File: config.mk
export PLATFORM = ihp-sg13g2
export DESIGN_NAME = mc_ctrl
export DESIGN_NICKNAME = d
export VERILOG_FILES = /design/src/rtl/mc_ctrl.sv
export SDC_FILE = /design/constraint.sdc
export NUM_CORES = 1
export LEC_CHECK = 0
export ABC_AREA = 0
export CORE_ASPECT_RATIO = 1.75
export CORE_UTILIZATION = 50
export CTS_CLUSTER_SIZE = 7
export DETAILED_ROUTE_END_ITERATION = 10
export DONT_BUFFER_PORTS = 1
export PLACE_DENSITY = 0.7
export SYNTH_ARGS = -nofsm -noshare
export SYNTH_HDL_FRONTEND = slang
export SYNTH_SLANG_ARGS = --single-unit
File: constraint.sdc
create_clock -name clk -period 1.3 [get_ports clk]
set_input_delay 0.065 -clock clk [delete_from_list [all_inputs] [get_ports clk]]
set_output_delay 0.065 -clock clk [all_outputs]
set_load 0.05 [all_outputs]
File: src/rtl/mc_ctrl.sv
// Multi-cycle control FSM for the MIPS-subset core: sequences fetch, register
// file, ALU and data memory, and counts retired instructions.
module mc_ctrl #(
  parameter int RET_W = 32
) (
  input  logic             clk,
  input  logic             reset,
  input  logic [5:0]       opcode,
  input  logic [5:0]       funct,
  input  logic             zero,
  input  logic             mem_ready,
  output logic             pc_we,
  output logic             npc_sel,
  output logic             j,
  output logic             reg_we,
  output logic             reg_dst,
  output logic             alu_src,
  output logic [1:0]       ext_op,
  output logic [1:0]       alu_op,
  output logic             mem_re,
  output logic             mem_we,
  output logic             mem_to_reg,
  output logic             illegal,
  output logic             done,
  output logic [2:0]       state,
  output logic [RET_W-1:0] ret_cnt
);

  typedef enum logic [2:0] {
    S_IF  = 3'd0,
    S_ID  = 3'd1,
    S_EXE = 3'd2,
    S_MEM = 3'd3,
    S_WB  = 3'd4
  } state_t;

  localparam logic [1:0] ALU_ADD = 2'd0;
  localparam logic [1:0] ALU_SUB = 2'd1;
  localparam logic [1:0] ALU_OR  = 2'd2;
  localparam logic [1:0] EXT_ZERO = 2'd0;
  localparam logic [1:0] EXT_SIGN = 2'd1;
  localparam logic [1:0] EXT_LUI  = 2'd2;

  state_t           r_state;
  state_t           w_next;
  logic [5:0]       r_opQ;
  logic [5:0]       r_fnQ;
  logic [RET_W-1:0] r_retCnt;

  logic w_isR, w_isAddu, w_isSubu, w_isOri, w_isLui;
  logic w_isLw, w_isSw, w_isBeq, w_isJ, w_legal;

  logic       w_pcWe, w_npcSel, w_j, w_regWe, w_regDst, w_aluSrc;
  logic [1:0] w_extOp, w_aluOp;
  logic       w_memRe, w_memWe, w_memToReg, w_illegal, w_done;

  // Decode works only on the captured fields; the fetch unit's fields move once PC advances.
  assign w_isR    = (r_opQ == 6'b000000);
  assign w_isAddu = w_isR && (r_fnQ == 6'b100001);
  assign w_isSubu = w_isR && (r_fnQ == 6'b100011);
  assign w_isOri  = (r_opQ == 6'b001101);
  assign w_isLui  = (r_opQ == 6'b001111);
  assign w_isLw   = (r_opQ == 6'b100011);
  assign w_isSw   = (r_opQ == 6'b101011);
  assign w_isBeq  = (r_opQ == 6'b000100);
  assign w_isJ    = (r_opQ == 6'b000010);
  assign w_legal  = w_isAddu | w_isSubu | w_isOri | w_isLui |
                    w_isLw | w_isSw | w_isBeq | w_isJ;

  always_comb begin
    w_next     = S_IF;
    w_pcWe     = 1'b0;
    w_npcSel   = 1'b0;
    w_j        = 1'b0;
    w_regWe    = 1'b0;
    w_regDst   = 1'b0;
    w_aluSrc   = 1'b0;
    w_extOp    = EXT_ZERO;
    w_aluOp    = ALU_ADD;
    w_memRe    = 1'b0;
    w_memWe    = 1'b0;
    w_memToReg = 1'b0;
    w_illegal  = 1'b0;
    w_done     = 1'b0;
    case (r_state)
      S_IF: begin
        w_pcWe = 1'b1;
        w_next = S_ID;
      end
      S_ID: begin
        if (w_isJ) begin
          w_pcWe = 1'b1;
          w_j    = 1'b1;
          w_done = 1'b1;
        end else if (!w_legal) begin
          w_illegal = 1'b1;
        end else begin
          w_next = S_EXE;
        end
      end
      S_EXE: begin
        if (w_isAddu || w_isSubu) begin
          w_aluOp = w_isSubu ? ALU_SUB : ALU_ADD;
          w_next  = S_WB;
        end else if (w_isOri || w_isLui) begin
          w_aluSrc = 1'b1;
          w_extOp  = w_isLui ? EXT_LUI : EXT_ZERO;
          w_aluOp  = ALU_OR;
          w_next   = S_WB;
        end else if (w_isLw || w_isSw) begin
          w_aluSrc = 1'b1;
          w_extOp  = EXT_SIGN;
          w_next   = S_MEM;
        end else if (w_isBeq) begin
          w_aluOp  = ALU_SUB;
          w_npcSel = 1'b1;
          w_pcWe   = zero;
          w_done   = 1'b1;
        end
      end
      // The address stays driven for the whole memory wait.
      S_MEM: begin
        w_aluSrc = 1'b1;
        w_extOp  = EXT_SIGN;
        if (w_isLw) begin
          w_memRe = 1'b1;
          w_next  = mem_ready ? S_WB : S_MEM;
        end else if (w_isSw) begin
          w_memWe = 1'b1;
          w_done  = mem_ready;
          w_next  = mem_ready ? S_IF : S_MEM;
        end
      end
      S_WB: begin
        w_regWe = 1'b1;
        w_done  = 1'b1;
        if (w_isLw) begin
          w_memToReg = 1'b1;
        end else if (w_isAddu || w_isSubu) begin
          w_regDst = 1'b1;
          w_aluOp  = w_isSubu ? ALU_SUB : ALU_ADD;
        end else if (w_isOri || w_isLui) begin
          w_aluSrc = 1'b1;
          w_extOp  = w_isLui ? EXT_LUI : EXT_ZERO;
          w_aluOp  = ALU_OR;
        end
      end
      default: w_next = S_IF;
    endcase
  end

  always_ff @(posedge clk) begin
    if (reset) begin
      r_state  <= S_IF;
      r_opQ    <= 6'd0;
      r_fnQ    <= 6'd0;
      r_retCnt <= '0;
    end else begin
      r_state <= w_next;
      if (r_state == S_IF) begin
        r_opQ <= opcode;
        r_fnQ <= funct;
      end
      if (w_done) begin
        r_retCnt <= r_retCnt + {{(RET_W-1){1'b0}}, 1'b1};
      end
    end
  end

  // Reset silences every output so nothing downstream acts on a half-run instruction.
  assign pc_we      = w_pcWe     & ~reset;
  assign npc_sel    = w_npcSel   & ~reset;
  assign j          = w_j        & ~reset;
  assign reg_we     = w_regWe    & ~reset;
  assign reg_dst    = w_regDst   & ~reset;
  assign alu_src    = w_aluSrc   & ~reset;
  assign ext_op     = reset ? 2'd0 : w_extOp;
  assign alu_op     = reset ? 2'd0 : w_aluOp;
  assign mem_re     = w_memRe    & ~reset;
  assign mem_we     = w_memWe    & ~reset;
  assign mem_to_reg = w_memToReg & ~reset;
  assign illegal    = w_illegal  & ~reset;
  assign done       = w_done     & ~reset;
  assign state      = reset ? 3'd0 : r_state;
  assign ret_cnt    = reset ? '0 : r_retCnt;

endmodule

File: ihp-sg13g2_excerpts/config.mk
# Excerpt of ihp-sg13g2/config.mk
# A value set with ?= is a default, which the design's own settings replace.
export DONT_USE_CELLS += \
sg13g2_lgcp_1 \
sg13g2_sighold \
sg13g2_slgcp_1 \
sg13g2_dfrbp_2
export IO_PLACER_V ?= Metal2
export IO_PLACER_H ?= Metal3
export CORE_MARGIN ?= 17.5
export PLACE_DENSITY ?= 0.65
export MIN_ROUTING_LAYER    ?= Metal2
export MAX_ROUTING_LAYER    ?= Metal5
File: ihp-sg13g2_excerpts/tech.lef
# Excerpt of ihp-sg13g2/lef/sg13g2_tech.lef
LAYER Metal1
  TYPE ROUTING ;
  DIRECTION HORIZONTAL ;
  PITCH 0.42 ;
  WIDTH 0.16 ;
END Metal1
LAYER Metal2
  TYPE ROUTING ;
  DIRECTION VERTICAL ;
  PITCH 0.48 ;
  WIDTH 0.20 ;
END Metal2
LAYER Metal3
  TYPE ROUTING ;
  DIRECTION HORIZONTAL ;
  PITCH 0.42 ;
  WIDTH 0.20 ;
END Metal3
LAYER Metal4
  TYPE ROUTING ;
  DIRECTION VERTICAL ;
  PITCH 0.48 ;
  WIDTH 0.20 ;
END Metal4
LAYER Metal5
  TYPE ROUTING ;
  DIRECTION HORIZONTAL ;
  PITCH 0.42 ;
  WIDTH 0.20 ;
END Metal5
# Excerpt of ihp-sg13g2/lef/sg13g2_stdcell.lef
SITE CoreSite
  CLASS CORE ;
  SIZE 0.48 BY 3.78 ;
END CoreSite
File: ihp-sg13g2_excerpts/setRC.tcl
# Excerpt of ihp-sg13g2/setRC.tcl
# Resistance in kohm and capacitance in pF, per um of wire. Final timing uses extracted values instead.
set_layer_rc -layer Metal2 -resistance 2.53519E-03 -capacitance 1.69121E-04
set_layer_rc -layer Metal3 -resistance 1.54329E-03 -capacitance 1.82832E-04
set_layer_rc -layer Metal4 -resistance 6.31424E-04 -capacitance 1.66454E-04
set_layer_rc -layer Metal5 -resistance 6.84051E-04 -capacitance 8.57431E-05
set_wire_rc -signal -resistance 2.07259E-03 -capacitance 1.73072E-04
set_wire_rc -clock -resistance 2.48603E-03 -capacitance 1.44812E-04
File: ihp-sg13g2_excerpts/cells.lib
/* An excerpt, not the whole library; the values are those that the flow read. It holds, for a
   selection of cell families, the type with the most total area after synthesis of the first run.
   Some cells of the worst setup path after synthesis of the first run are included. Delay tables
   are given for some arcs of that path, cut to the rows and columns near its slews and loads.
   Everything else is left out. */
/* ihp-sg13g2/lib/sg13g2_stdcell_typ_1p20V_25C.lib */
library (sg13g2_stdcell_typ_1p20V_25C) {
  delay_model : table_lookup;
  capacitive_load_unit (1,pf);
  leakage_power_unit : "1pW";
  time_unit : "1ns";
  voltage_unit : "1V";
  input_threshold_pct_fall : 50;
  input_threshold_pct_rise : 50;
  nom_temperature : 25;
  nom_voltage : 1.2;
  output_threshold_pct_fall : 50;
  output_threshold_pct_rise : 50;
  slew_lower_threshold_pct_fall : 20;
  slew_lower_threshold_pct_rise : 20;
  slew_upper_threshold_pct_fall : 80;
  slew_upper_threshold_pct_rise : 80;
  operating_conditions (sg13g2_stdcell_typ_1p20V_25C) {
    process : 1;
    temperature : 25;
    voltage : 1.2;
  }
  lu_table_template (TIMING_DELAY_7x7ds1) {
    variable_1 : input_net_transition;
    variable_2 : total_output_net_capacitance;
  }
  cell (sg13g2_a21oi_1) {
    area : 9.072;
    cell_leakage_power : 114.477;
    pin (Y) {
      direction : "output";
      function : "!((A1*A2)+B1)";
      max_capacitance : 0.3;
    }
    pin (A1) {
      direction : "input";
      capacitance : 0.00301392;
      rise_capacitance : 0.00298592;
      fall_capacitance : 0.00304192;
    }
    pin (A2) {
      direction : "input";
      capacitance : 0.00304949;
      rise_capacitance : 0.00309582;
      fall_capacitance : 0.00300316;
    }
    pin (B1) {
      direction : "input";
      capacitance : 0.00287829;
      rise_capacitance : 0.0029488;
      fall_capacitance : 0.00280779;
    }
  }
  cell (sg13g2_dfrbpq_1) {
    area : 48.9888;
    cell_leakage_power : 510.516;
    pin (Q) {
      direction : "output";
      function : "IQ";
      max_capacitance : 0.3;
      timing () {
        related_pin : "CLK";
        timing_sense : non_unate;
        timing_type : rising_edge;
        cell_fall (TIMING_DELAY_7x7ds1) {
          index_1 ("0.0186, 0.0966");
          index_2 ("0.001, 0.0234, 0.039");
          values ( \
            "0.154285, 0.209118, 0.243731", \
            "0.191894, 0.246853, 0.281603" \
          );
        }
      }
    }
    pin (CLK) {
      direction : "input";
      capacitance : 0.00276968;
      rise_capacitance : 0.00296935;
      fall_capacitance : 0.00253673;
    }
    pin (D) {
      direction : "input";
      capacitance : 0.00141962;
      rise_capacitance : 0.00140953;
      fall_capacitance : 0.00142972;
    }
    pin (RESET_B) {
      direction : "input";
      capacitance : 0.00508666;
      rise_capacitance : 0.00509659;
      fall_capacitance : 0.00507838;
    }
    ff (IQ,IQN) {
      clear : "RESET_B'";
      clocked_on : "CLK";
      next_state : "D";
    }
  }
  cell (sg13g2_nand2_1) {
    area : 7.2576;
    cell_leakage_power : 81.2456;
    pin (Y) {
      direction : "output";
      function : "!(A*B)";
      max_capacitance : 0.3;
    }
    pin (A) {
      direction : "input";
      capacitance : 0.00288593;
      rise_capacitance : 0.00292764;
      fall_capacitance : 0.00284422;
    }
    pin (B) {
      direction : "input";
      capacitance : 0.00297812;
      rise_capacitance : 0.00309603;
      fall_capacitance : 0.0028602;
    }
  }
  cell (sg13g2_nor2_1) {
    area : 7.2576;
    pin (Y) {
      direction : "output";
      function : "!(A+B)";
      max_capacitance : 0.3;
      timing () {
        related_pin : "B";
        timing_sense : negative_unate;
        timing_type : combinational;
        cell_rise (TIMING_DELAY_7x7ds1) {
          index_1 ("0.0186, 0.0966");
          index_2 ("0.0234, 0.039, 0.0648");
          values ( \
            "0.167884, 0.257977, 0.406183", \
            "0.203188, 0.293381, 0.442158" \
          );
        }
      }
    }
    pin (A) {
      direction : "input";
      capacitance : 0.00304068;
      rise_capacitance : 0.00301218;
      fall_capacitance : 0.00306918;
    }
    pin (B) {
      direction : "input";
      capacitance : 0.00291906;
      rise_capacitance : 0.00299277;
      fall_capacitance : 0.00284534;
    }
  }
  cell (sg13g2_nor2_2) {
    area : 10.8864;
    pin (Y) {
      direction : "output";
      function : "!(A+B)";
      max_capacitance : 0.3;
      timing () {
        related_pin : "B";
        timing_sense : negative_unate;
        timing_type : combinational;
        cell_fall (TIMING_DELAY_7x7ds1) {
          index_1 ("0.174, 0.3294, 0.6408");
          index_2 ("0.001, 0.0234, 0.039");
          values ( \
            "0.0485818, 0.112864, 0.141504", \
            "0.060578, 0.150354, 0.188545", \
            "0.0757694, 0.202549, 0.257308" \
          );
        }
      }
    }
    pin (A) {
      direction : "input";
      capacitance : 0.00580332;
      rise_capacitance : 0.0057576;
      fall_capacitance : 0.00584904;
    }
    pin (B) {
      direction : "input";
      capacitance : 0.00560432;
      rise_capacitance : 0.00575112;
      fall_capacitance : 0.00545751;
    }
  }
  cell (sg13g2_nor2b_1) {
    area : 9.072;
    cell_leakage_power : 130.258;
    pin (Y) {
      direction : "output";
      function : "!(A+!B_N)";
      max_capacitance : 0.3;
    }
    pin (A) {
      direction : "input";
      capacitance : 0.00292348;
      rise_capacitance : 0.00299738;
      fall_capacitance : 0.00284958;
    }
    pin (B_N) {
      direction : "input";
      capacitance : 0.00226593;
      rise_capacitance : 0.00229613;
      fall_capacitance : 0.00223574;
    }
  }
  cell (sg13g2_o21ai_1) {
    area : 9.072;
    pin (Y) {
      direction : "output";
      function : "!((A1+A2)*B1)";
      max_capacitance : 0.3;
      timing () {
        related_pin : "A1";
        timing_sense : negative_unate;
        timing_type : combinational;
        cell_rise (TIMING_DELAY_7x7ds1) {
          index_1 ("0.0186, 0.0966");
          index_2 ("0.001, 0.0234, 0.039");
          values ( \
            "0.0668415, 0.223627, 0.330984", \
            "0.0953483, 0.256032, 0.363672" \
          );
        }
      }
    }
    pin (A1) {
      direction : "input";
      capacitance : 0.00337155;
      rise_capacitance : 0.00346418;
      fall_capacitance : 0.00327892;
    }
    pin (A2) {
      direction : "input";
      capacitance : 0.0033406;
      rise_capacitance : 0.00352754;
      fall_capacitance : 0.00315366;
    }
    pin (B1) {
      direction : "input";
      capacitance : 0.00320963;
      rise_capacitance : 0.00329962;
      fall_capacitance : 0.00311964;
    }
  }
  cell (sg13g2_or2_1) {
    area : 9.072;
    pin (X) {
      direction : "output";
      function : "(A+B)";
      max_capacitance : 0.3;
      timing () {
        related_pin : "B";
        timing_sense : positive_unate;
        timing_type : combinational;
        cell_fall (TIMING_DELAY_7x7ds1) {
          index_1 ("0.0186, 0.0966");
          index_2 ("0.001, 0.0234");
          values ( \
            "0.0860163, 0.150795", \
            "0.117977, 0.183621" \
          );
        }
      }
    }
    pin (A) {
      direction : "input";
      capacitance : 0.00246875;
      rise_capacitance : 0.0024593;
      fall_capacitance : 0.00247819;
    }
    pin (B) {
      direction : "input";
      capacitance : 0.00229712;
      rise_capacitance : 0.00234896;
      fall_capacitance : 0.00224527;
    }
  }
  cell (sg13g2_or4_1) {
    area : 14.5152;
    pin (X) {
      direction : "output";
      function : "(A+B+C+D)";
      max_capacitance : 0.3;
      timing () {
        related_pin : "A";
        timing_sense : positive_unate;
        timing_type : combinational;
        cell_fall (TIMING_DELAY_7x7ds1) {
          index_1 ("0.0186, 0.0966");
          index_2 ("0.001, 0.0234, 0.039");
          values ( \
            "0.186325, 0.273292, 0.314355", \
            "0.21251, 0.299456, 0.341238" \
          );
        }
      }
    }
    pin (A) {
      direction : "input";
      capacitance : 0.00258785;
      rise_capacitance : 0.00260102;
      fall_capacitance : 0.00257468;
    }
    pin (B) {
      direction : "input";
      capacitance : 0.00249715;
      rise_capacitance : 0.00253225;
      fall_capacitance : 0.00246206;
    }
    pin (C) {
      direction : "input";
      capacitance : 0.00246439;
      rise_capacitance : 0.00251537;
      fall_capacitance : 0.00241342;
    }
    pin (D) {
      direction : "input";
      capacitance : 0.00238229;
      rise_capacitance : 0.00248657;
      fall_capacitance : 0.00227801;
    }
  }
}
# Cells and area after synthesis of the first run, for the excerpt's cell types
# synth_cell_usage
lib_cell	n	total_area_um2
dfrbpq_1	47	2302.5
nand2_1	45	326.6
a21oi_1	33	299.4
nor2b_1	32	290.3
nor2_1	38	275.8
o21ai_1	28	254.0
or4_1	3	43.5
nor2_2	3	32.7
or2_1	3	27.2
types not in the excerpt (25)	133	1429.7
total	365	5281.6

# Cell delays on the worst setup path before layout of the first run
# No wires, ideal clock.
# synth_path_start
path_type	register to output
launch_clk_at_ns	0.0000
# synth_arcs
lib_cell	pins	edges	in_slew_ns	output_load_pF	cell_delay_ns	out_arrival_ns
dfrbpq_1	CLK to Q	rise to fall	0.0000	0.0201	0.1921	0.1921
or4_1	A to X	fall to fall	0.0693	0.0079	0.2303	0.4223
or2_1	B to X	fall to fall	0.0578	0.0137	0.1391	0.5614
o21ai_1	A1 to Y	fall to rise	0.0593	0.0193	0.2115	0.7730
nor2_2	B to Y	rise to fall	0.2255	0.0217	0.1199	0.8928
nor2_1	B to Y	fall to rise	0.0872	0.0500	0.3525	1.2454
# synth_capture
t_arrival_ns	1.2454
required_ns	1.2350
slack_ns	-0.0104

==> results.yml, run 1 <==
flow_run:
  max_cap_violations: 0
pwr:
  pwr-share-comb_pct: 8.8
  internal_power_uw: 2360
  netSwitchingFraction_pct: 16.9
  powerDensity_mw_per_mm2: 392
  power.switching_uw: 479
  p_leak_uw: 0.229
  irDropWorstVdd_mv: 4.26
  p_clk_share_pct: 20.8
  power_frac_seq_pct: 70.4
detailed_routing:
  wl_per_cell_um: 23.3
  vias_per_cell: 5.71
  initialDrtViolationCount: 164
  drc: 0
  wirelength_mm: 12.5
  ant_nets: 0
  drt_first_pass_iters: 4
  num_vias: 3061
critical_path:
  rr_worst_depth: 8
  r2r_slack_ns: -0.12
  rr_startpoint: "r_opQ[0]$_SDFFE_PP0P_"
  required_ns: 1.42
  endpoint_kind: "register"
  r2r-end: "r_retCnt[11]$_SDFFE_PP0P_"
  path_max_fanout: 5
  start_kind: "register"
  worstSetupPathType: "reg -> reg"
  worstPathArrival_ns: 1.55
timing:
  post-route-min-period_ns: 1.42
  period_share_pct: 109
  timing.fmax_mhz: 703
  slew_viol_final: 0
  worst_pin_slew_ns: 0.452
  timing.final.ws_setup_ns: -0.123
  worst_hold_slack_ns: -0.0106
  skew_ns: 0.00937
  relSlewSlack_pct: 82.0
  drv_fanout: 0
  finalHoldViolCount: 1
  finalSetupViolations: 30
  rsz0062_at_grt: "yes"
clock_network:
  clkTransAtPathRegs_ns: 0.05
  cts_made_buffers: 9
  clk_path_buf_depth: 2
  cts_tree: "done"
  clock_latency_ns: 0.24
  root_buffer: "buf_4"
  cts.htree.levels: 3
  cts_sinks: 47
synthesis:
  synthesis.area_sq_mm: 0.00528
  ys_seq_elements: 47
  syn_avg_cell_area_sq_um: 14.5
  synthCells: 365
  ys_seq_area_share_pct: 43.6
  synth.distinct_cells: 34
  yosys_warnings: 1
  synth_flop_cell: "dfrbpq_1"
status:
  status: "finished with violations"
  violations: "hold timing, setup timing"
die:
  num_rows: 35
  die_x_um: 113
  die_height_um: 171
  nWellTaps: 0
  start_util_pct: 51.7
  die_area_sq_mm: 0.0193
  core_area_sq_mm: 0.0102
  ioPinCount: 66
min_path:
  holdPathStages: 3
  hold_path_class: "in -> reg"
  holdPathEnd: "r_retCnt[7]$_SDFFE_PP0P_"
  min_from: "reset"
layout:
  drive_gt1_share_pct: 16.2
  areaGrowthSynthToFinish_pct: 36.8
  mostFrequentLayoutCells: "75 x buf_1, 47 x tiehi, 44 x dfrbpq_1"
  layout_commonest_cell: "buf_1"
  fin_area_sq_mm: 0.00722
  fillers: 494
  layout.nets: 553
  antennaDiodeCount: 0
global_route:
  grt_overflow: 0
  grt_pass1_vias: 2858
  grt_max_degree: 53
  antenna_found_initial: 0
  grt_usage_pct: 8.74
  grt_pass1_wl_mm: 18.7
place:
  io_buffer_count: 0
  pre_cts_slack_ns: -0.0133
  place_area_sq_mm: 0.00623
  hpwl_mm: 8.42
  place_congestion: 0.548
[power by group through the flow]
| stage | combinational (uW) | clock (uW) | sequential [uW] |
|---|---|---|---|
| after global routing | 270 | 667 | 1990 |
| after global placement | 147 | 0 | 2020 |
| after detailed placement | 151 | 0 | 2020 |
| after floorplan | 117 | 0 | 2020 |
| final | 248 | 590 | 2000 |
| after CTS | 209 | 609 | 1990 |
[repair_timing]
item                                   in CTS  in global routing
hold buffers                               15                  7
pin swaps                                  25                 23
endpoints found under the hold margin      36                  8
setup endpoints to repair                  30                 54
setup buffers                               9                 12
gates resized for setup                    29                 30
[layout make-up]
class / instances / area, sq um / share of cell area, %
Multi-Input combinational cell: 278 / 2820 / 39.0
Sequential cell: 47 / 2310 / 32.0
Timing Repair Buffer: 136 / 1520 / 21.1
Tie cell: 47 / 341 / 4.72
Clock buffer: 9 / 131 / 1.81
Inverter: 18 / 99.8 / 1.38
Clock inverter: 1 / 5.44 / 0.0754
[critical path: stages, from the launching register on]
cell,delay [ns]
dfrbpq_1,0.19
or4_1,0.22
or2_1,0.12
buf_4,0.09
nor3_2,0.16
nor2_2,0.14
buf_4,0.11
nor3_2,0.09
mux2_1,0.19
[sequential cells by signal, indices dropped and copies added, names as in the netlist]
register  cells
r_fnQ         6
r_opQ         6
r_retCnt     32
r_state       3
[stage by stage]
stage	total power (uW)	setup TNS, ns	utilization [%]	instances	hold slack [ns]
final	2830	-1.44	70.6	536	-0.0106
after global routing	2930	-4.79	70.6	536	0.0235
after CTS	2810	-1.26	66.8	512	0.00625
after detailed placement	2170	-0.0352	60.9	480	0.142
after global placement	2170	0	60.9	480	0.140
after floorplan	2140	0	-	411	0.171
[synth_stat cells (2+ instances only)]
master	count	area, sq um
nor3_1	5	45.4
nand3b_1	7	88.9
nor2_1	38	276
inv_1	18	98.0
o21ai_1	28	254
buf_1	13	94.3
mux2_1	7	127
nor3_2	4	65.3
a21oi_1	33	299
xnor2_1	4	58.1
buf_2	4	36.3
and3_1	3	38.1
nor2_2	3	32.7
dfrbpq_1	47	2300
and4_1	4	58.1
a22oi_1	2	21.7
or3_1	8	102
xor2_1	3	43.5
buf_4	4	58.1
or4_1	3	43.5
and2_1	8	72.6
nand2_1	45	327
nand4_1	14	152
nor4_1	7	76.2
nor2b_1	32	290
nand3_1	8	72.6
or2_1	3	27.2
nand2b_1	4	36.3
[per-layer routing]
layer	vias up	track usage [%]	wire length, um
Metal1	1576	-	-
Metal2	1384	26.1	7700
Metal3	101	10.6	4240
Metal4	0	0.148	545
Metal5	-	0	0
[cells by family after synthesis]
| logic type | count (synthesis) | synth area share (%) |
|---|---|---|
| other | 1 | 0.137 |
| multiplexers | 7 | 2.40 |
| AO/OA/AOI/OAI | 65 | 11.4 |
| flip-flops | 47 | 43.6 |
| buffers and inverters | 39 | 5.43 |
| XOR/XNOR | 7 | 1.92 |
| AND/OR/NAND/NOR | 199 | 35.1 |
[worst max path at each step]
stage / endpoint / slack [ns] / cells after the start / from
2_1_floorplan: illegal / 0.008 / 5 / r_opQ[3]$_SDFFE_PP0P_
3_3_place_gp: r_retCnt[12]$_SDFFE_PP0P_ / 0.003 / 7 / r_opQ[3]$_SDFFE_PP0P_
3_5_place_dp: r_retCnt[9]$_SDFFE_PP0P_ / -0.01 / 7 / r_opQ[3]$_SDFFE_PP0P_
4_1_cts: pc_we / -0.08 / 7 / r_opQ[3]$_SDFFE_PP0P_
5_1_grt: r_retCnt[11]$_SDFFE_PP0P_ / -0.21 / 8 / r_opQ[0]$_SDFFE_PP0P_
6_report: r_retCnt[11]$_SDFFE_PP0P_ / -0.12 / 8 / r_opQ[0]$_SDFFE_PP0P_
Power figures use the tool's default switching activity.
==> inputs of run 2 (changes only) <==
Settings changed: ABC_AREA 0 to 1, SLEW_MARGIN set to 20.
==> run 2 against run 1 <==
Compared with the run above: the run ends with fanout limit, setup timing unresolved; clock skew fell by 0.0018 ns; total power rose by 1.4%; area after synthesis fell by 11%; global-route usage fell by 0.59 points.
==> results.yml, run 2 <==
critical_path:
  crit_path_top_delay_cell: "dfrbpq_2"
  endpoint_kind: "register"
  worstSetupPathType: "reg -> reg"
  path_max_fanout: 4
  path_delay_family: "simple AND/OR/NAND/NOR gates"
  worstPathArrival_ns: 1.98
  worstPathCellList: "buf_8, nand3_1, nor2_1, nand3_1, nand3_1, nand4_1, nor3_2, nand4_1, nor3_2, nand3_1, buf_2, nor3_2, nor2_2, nor3_2"
  required_ns: 1.39
  max_stage_delay_ns: 0.21
  worst-path-buf-inv: 2
  start_kind: "register"
status:
  status: "finished with violations"
  violations: "fanout limit, setup timing"
layout:
  fin_util_pct: 76.9
  mostFrequentLayoutCells: "102 x buf_1, 48 x nor2_1, 47 x tiehi"
  largest_reg_flops: 32
  antennaDiodeCount: 0
  seqCellArea_sq_mm: 0.00232
  drive_gt1_share_pct: 27.2
  multiInputGateArea_sq_mm: 0.00232
  fillers: 414
  fin_area_sq_mm: 0.00695
  layout_commonest_cell: "buf_1"
  areaGrowthSynthToFinish_pct: 48.2
  layout.nets: 555
  top_regs: "r_retCnt (32), r_fnQ (6), r_opQ (6)"
  top_register: "r_retCnt"
place:
  hpwl_mm: 7.56
  place_area_sq_mm: 0.00583
  pre_cts_slack_ns: -0.547
  io_buffer_count: 0
  place_congestion: 0.545
clock_network:
  cts_tree: "done"
  cts_sinks: 47
  cts_made_buffers: 9
  clock_latency_ns: 0.24
  cts.htree.levels: 3
  clk_path_buf_depth: 2
  root_buffer: "buf_4"
  clkTransAtPathRegs_ns: 0.05
global_route:
  antenna_found_initial: 0
  grt_pass1_wl_mm: 15.9
  grt_overflow: 0
  grt_usage_pct: 8.16
  grt_max_degree: 70
  grt_pass1_vias: 2632
min_path:
  hold_path_class: "in -> reg"
timing:
  period_share_pct: 145
  skew_ns: 0.00754
  timing.final.ws_setup_ns: -0.584
  slew_viol_final: 0
  finalSetupViolations: 36
  post-route-min-period_ns: 1.88
  rsz0062_at_grt: "yes"
  finalHoldViolCount: 0
  drv_fanout: 1
  worst_pin_slew_ns: 0.641
  fin_tns_setup_ns: -8.37
  timing.fmax_mhz: 531
  relSlewSlack_pct: 74.4
synthesis:
  synth.distinct_cells: 24
  yosysMostFrequentCell: "nor2_1"
  syn_avg_cell_area_sq_um: 13.5
  synth_common_cells: "75 x nor2_1, 58 x inv_1, 47 x dfrbpq_1"
  synth_area_leader_cell: "dfrbpq_1"
  yosys_warnings: 1
  synth_area_leaders: "dfrbpq_1 49%, nor2_1 12%, inv_1 6.7%"
  ys_seq_area_share_pct: 49.1
  synthesis.area_sq_mm: 0.00469
  synth_flop_cell: "dfrbpq_1"
  synth_top_area_share_pct: 49.1
  synthCells: 347
  ys_seq_elements: 47
detailed_routing:
  drt_first_pass_iters: 4
  vias_per_cell: 5.13
  num_vias: 2788
  wirelength_mm: 10.9
  wl_per_cell_um: 20.0
  ant_nets: 0
  initialDrtViolationCount: 180
  drc: 0
pwr:
  power.switching_uw: 476
  p_clk_share_pct: 22.2
  netSwitchingFraction_pct: 16.6
  p_leak_uw: 0.174
  powerDensity_mw_per_mm2: 413
  internal_power_uw: 2400
  power_frac_seq_pct: 70.0
  irDropWorstVdd_mv: 10.7
  pwr-share-comb_pct: 7.8
die:
  ioPinCount: 66
  num_rows: 33
  nWellTaps: 0
  die_x_um: 108
  core_area_sq_mm: 0.00904
  start_util_pct: 51.9
  die_area_sq_mm: 0.0177
  die_height_um: 163
flow_run:
  max_cap_violations: 0
-- run 2: cell count changes after synthesis, moves of 7 or more --
cell	delta
nor2b_1	-20
o21ai_1	-11
nand4_1	-10
or3_1	-8
inv_1	+40
nor3_1	+25
a21oi_1	-10
nand2_1	-21
nand3b_1	-7
mux2_1	-7
nor2_1	+37
-- run 2: final timing paths --
path | slack [ns] | cells past startpoint | to | from
worst max-delay path | -0.58 | 14 | r_retCnt[29]$_SDFFE_PP0P_ | r_opQ[3]$_SDFFE_PP0P_
worst min-delay path | 0.0008 | 3 | r_state[2]$_SDFF_PP0_ | reset
worst max register to register | -0.58 | 14 | r_retCnt[29]$_SDFFE_PP0P_ | r_opQ[3]$_SDFFE_PP0P_
worst min register to register | 0.29 | 2 | r_fnQ[0]$_SDFFE_PP0P_ | r_fnQ[0]$_SDFFE_PP0P_
-- run 2: final cells by class --
type	count	share of cell area [%]
inverter	60	5.30
multi-input combinational	228	33.4
clock inverter	1	0.0783
sequential	47	33.4
tie	47	4.91
timing repair buffer	146	20.4
clock buffer	15	2.51
-- run 2: cell families (layout without fill, tap and decap cells) --
group                     after synthesis  count (layout)  share of synthesized area, %
AOI/OAI and AO/OA                      41              41                          8.05
xor gates and xnor gates                1               1                         0.309
buffers and inverters                  71             222                          8.82
DFF                                    47              47                          49.1
other                                   1              47                         0.155
and+or+nand+nor                       186             186                          33.6
-- run 2: power groups by stage --
stage          clock network (uW)  logic (uW)  registers [uW]
4_1_cts                       653         185            2010
3_3_place_gp                    0         145            2030
3_5_place_dp                    0         146            2030
2_1_floorplan                   0         105            2030
6_report                      638         224            2010
5_1_grt                       707         248            2010
-- run 2: metal layers --
layer,track usage (%),vias up,part of all wire [%],wire (um)
Metal5,0,-,0,0
Metal4,0.417,0,7.4,806
Metal3,10.0,111,33,3610
Metal2,24.5,1198,59,6470
Metal1,-,1479,-,-
-- run 2: stage by stage --
stage	hold WS (ns)	power, uW	cells
floorplan	0.175	2130	393
finish	0.000822	2870	544
detailed placement	0.174	2180	488
CTS	-0.0897	2840	529
global route	0.00253	2960	544
global placement	0.160	2170	488
-- run 2: tightest hold or removal path: cells and delay by family --
kind | cells | cell delay (ns)
buffers and inverters | 1 | 0.06
AOI/OAI and AO/OA | 1 | 0.04
and+or+nand+nor | 1 | 0.04
-- run 2: what timing repair did --
action,CTS,global route
setup buffers,19,23
hold endpoints to repair,38,24
setup endpoints to repair,35,46
gates resized for setup,25,92
hold buffers,14,1
pin swaps,12,35
==> inputs of run 3 (changes only) <==
Settings changed: CTS_BUF_LIST set to sg13g2_buf_4.
==> run 3 against run 2 <==
Compared with the run above: the run ends with hold timing, setup timing unresolved; first-iteration DRC count rose by 11%; sequential share of layout area rose by 1.2 points; register-to-register slack improved by 0.02 ns; cell area fell by 3.6%; worst setup slack improved by 0.017 ns; count of clock-buffer cells in the layout fell by 6; via count fell by 1.9%; highest routed layer unchanged.
==> results.yml, run 3 (same netlist as run 2, synthesis figures left out) <==
pwr:
  powerDensity_mw_per_mm2: 422
  power_frac_seq_pct: 71.1
  power.switching_uw: 474
  internal_power_uw: 2350
  irDropWorstVdd_mv: 12.9
  p_leak_uw: 0.183
  netSwitchingFraction_pct: 16.8
  p_clk_share_pct: 21.6
  pwr-share-comb_pct: 7.3
min_path:
  hold_path_class: "in -> reg"
  holdPathEnd: "r_retCnt[5]$_SDFFE_PP0P_"
  min_from: "reset"
  holdPathStages: 1
timing:
  timing.final.ws_setup_ns: -0.567
  finalHoldViolCount: 25
  worst_pin_slew_ns: 0.469
  timing.fmax_mhz: 536
  worst_hold_slack_ns: -0.105
  skew_ns: 0.00708
  fin_tns_setup_ns: -8.65
  finalSetupViolations: 36
  slew_viol_final: 0
  relSlewSlack_pct: 81.3
  rsz0062_at_grt: "yes"
  period_share_pct: 144
  post-route-min-period_ns: 1.87
  drv_fanout: 0
detailed_routing:
  drt-metal2-wl_mm: 6.31
  wirelength_mm: 10.6
  dr_wl_metal4_um: 789
  wl_per_cell_um: 19.9
  drt_first_pass_iters: 4
  wl_metal3_mm: 3.52
  vias_per_cell: 5.11
  initialDrtViolationCount: 199
  drc: 0
  ant_nets: 0
  num_vias: 2734
status:
  status: "finished with violations"
  violations: "hold timing, setup timing"
die:
  ioPinCount: 66
  num_rows: 33
  start_util_pct: 51.9
  die_area_sq_mm: 0.0177
  die_x_um: 108
  nWellTaps: 0
  core_area_sq_mm: 0.00904
  die_height_um: 163
global_route:
  antenna_found_initial: 0
  grt_usage_pct: 8.24
  grt_pass1_wl_mm: 16.0
  grt_overflow: 0
  grt_pass1_vias: 2639
  grt_max_degree: 70
critical_path:
  crit_path_frequent_cell: "nand3_1"
  path_delay_family: "simple AND/OR/NAND/NOR gates"
  worstPathCellList: "buf_2, nand3_1, nor2_2, nand3_1, nand3_1, nand4_1, nor3_2, nand4_1, nor3_2, nand3_1, buf_2, nor3_2, nor2_2, nor3_1"
  worstSetupPathType: "reg -> reg"
  required_ns: 1.40
  start_kind: "register"
  endpoint_kind: "register"
  rr_startpoint: "r_opQ[3]$_SDFFE_PP0P_"
  rr_worst_depth: 14
  max_stage_delay_ns: 0.20
  path_max_fanout: 4
  startpoint: "r_opQ[3]$_SDFFE_PP0P_"
  r2r-end: "r_retCnt[29]$_SDFFE_PP0P_"
  crit_path_top_delay_cell: "dfrbpq_2"
  worst-path-buf-inv: 2
  r2r_slack_ns: -0.57
  worstPathArrival_ns: 1.97
place:
  hpwl_mm: 7.56
  place_inst: 488
  io_buffer_count: 0
  place_area_sq_mm: 0.00583
  pre_cts_slack_ns: -0.547
  place_congestion: 0.545
clock_network:
  cts_tree: "done"
  clock_latency_ns: 0.24
  root_buffer: "buf_4"
  hold_buffers: 14
  cts.htree.levels: 3
  clkTransAtPathRegs_ns: 0.05
  clk_path_buf_depth: 2
  cts_made_buffers: 9
  cts_sinks: 47
layout:
  layout.nets: 546
  top_register: "r_retCnt"
  mostFrequentLayoutCells: "102 x buf_1, 57 x inv_1, 48 x nor2_1"
  areaGrowthSynthToFinish_pct: 42.9
  drive_gt1_share_pct: 21.5
  layoutNonFillerInstCount: 535
  fin_area_sq_mm: 0.00670
  largest_reg_flops: 32
  top_regs: "r_retCnt (32), r_fnQ (6), r_opQ (6)"
  layout_commonest_cell: "buf_1"
  antennaDiodeCount: 0
  fillers: 432
flow_run:
  max_cap_violations: 0
run 3: cell count changes in the layout (fill, tap and decap cells not counted), sizes merged:
cell / previous run / this run
buf: 146 / 132
dlygate4sd3: 15 / 14
inv: 61 / 67
run 3: worst register-to-register path, delay by kind of cell (launching register included):
| family | cells | stage delay (ns) |
|---|---|---|
| AND/OR/NAND/NOR | 12 | 1.33 |
| buffers and inverters | 2 | 0.22 |
| flip-flops | 1 | 0.20 |
run 3: timing repair:
item	CTS	global route
setup buffers	18	12
resized for setup	28	53
pin swaps	12	27
endpoints found under the setup margin	35	47
hold endpoints to repair	38	24
run 3: layout make-up:
| cell class | count | area [sq um] | share of cell area, % |
|---|---|---|---|
| tie | 47 | 341 | 5.09 |
| clock buffer | 9 | 131 | 1.95 |
| inverter | 60 | 352 | 5.25 |
| multi-input combinational | 228 | 2230 | 33.3 |
| clock inverter | 7 | 38.1 | 0.569 |
| sequential | 47 | 2320 | 34.6 |
| timing repair buffer | 137 | 1290 | 19.2 |
run 3: per-layer routing:
layer   vias up  part of all wire [%]  track usage [%]
Metal2     1160                    59             24.4
Metal4        0                   7.4            0.668
Metal1     1463                     -                -
Metal3      111                    33             10.2
Metal5        -                     0                0
run 3: how the worst max path moves through the flow:
stage	to	slack, ns	depth (start not counted)
3_5_place_dp	r_retCnt[29]$_SDFFE_PP0P_	-0.55	14
4_1_cts	r_retCnt[29]$_SDFFE_PP0P_	-0.51	14
5_1_grt	r_retCnt[29]$_SDFFE_PP0P_	-0.71	14
2_1_floorplan	r_retCnt[31]$_SDFFE_PP0P_	-0.58	14
3_3_place_gp	r_retCnt[29]$_SDFFE_PP0P_	-0.45	14
6_report	r_retCnt[29]$_SDFFE_PP0P_	-0.57	14
run 3: power groups by stage:
stage                     logic, uW  clock network, uW  registers, uW
after global routing            227                680           2010
after detailed placement        146                  0           2030
after global placement          145                  0           2030
after floorplan                 105                  0           2030
after CTS                       185                620           2010
final                           206                610           2010
run 3: metrics by stage:
stage / total power [uW] / utilization [%]
6_report: 2820 / 74.1
5_1_grt: 2920 / 74.1
4_1_cts: 2810 / 71.2
3_5_place_dp: 2180 / 64.5
3_3_place_gp: 2170 / 64.5
2_1_floorplan: 2130 / -
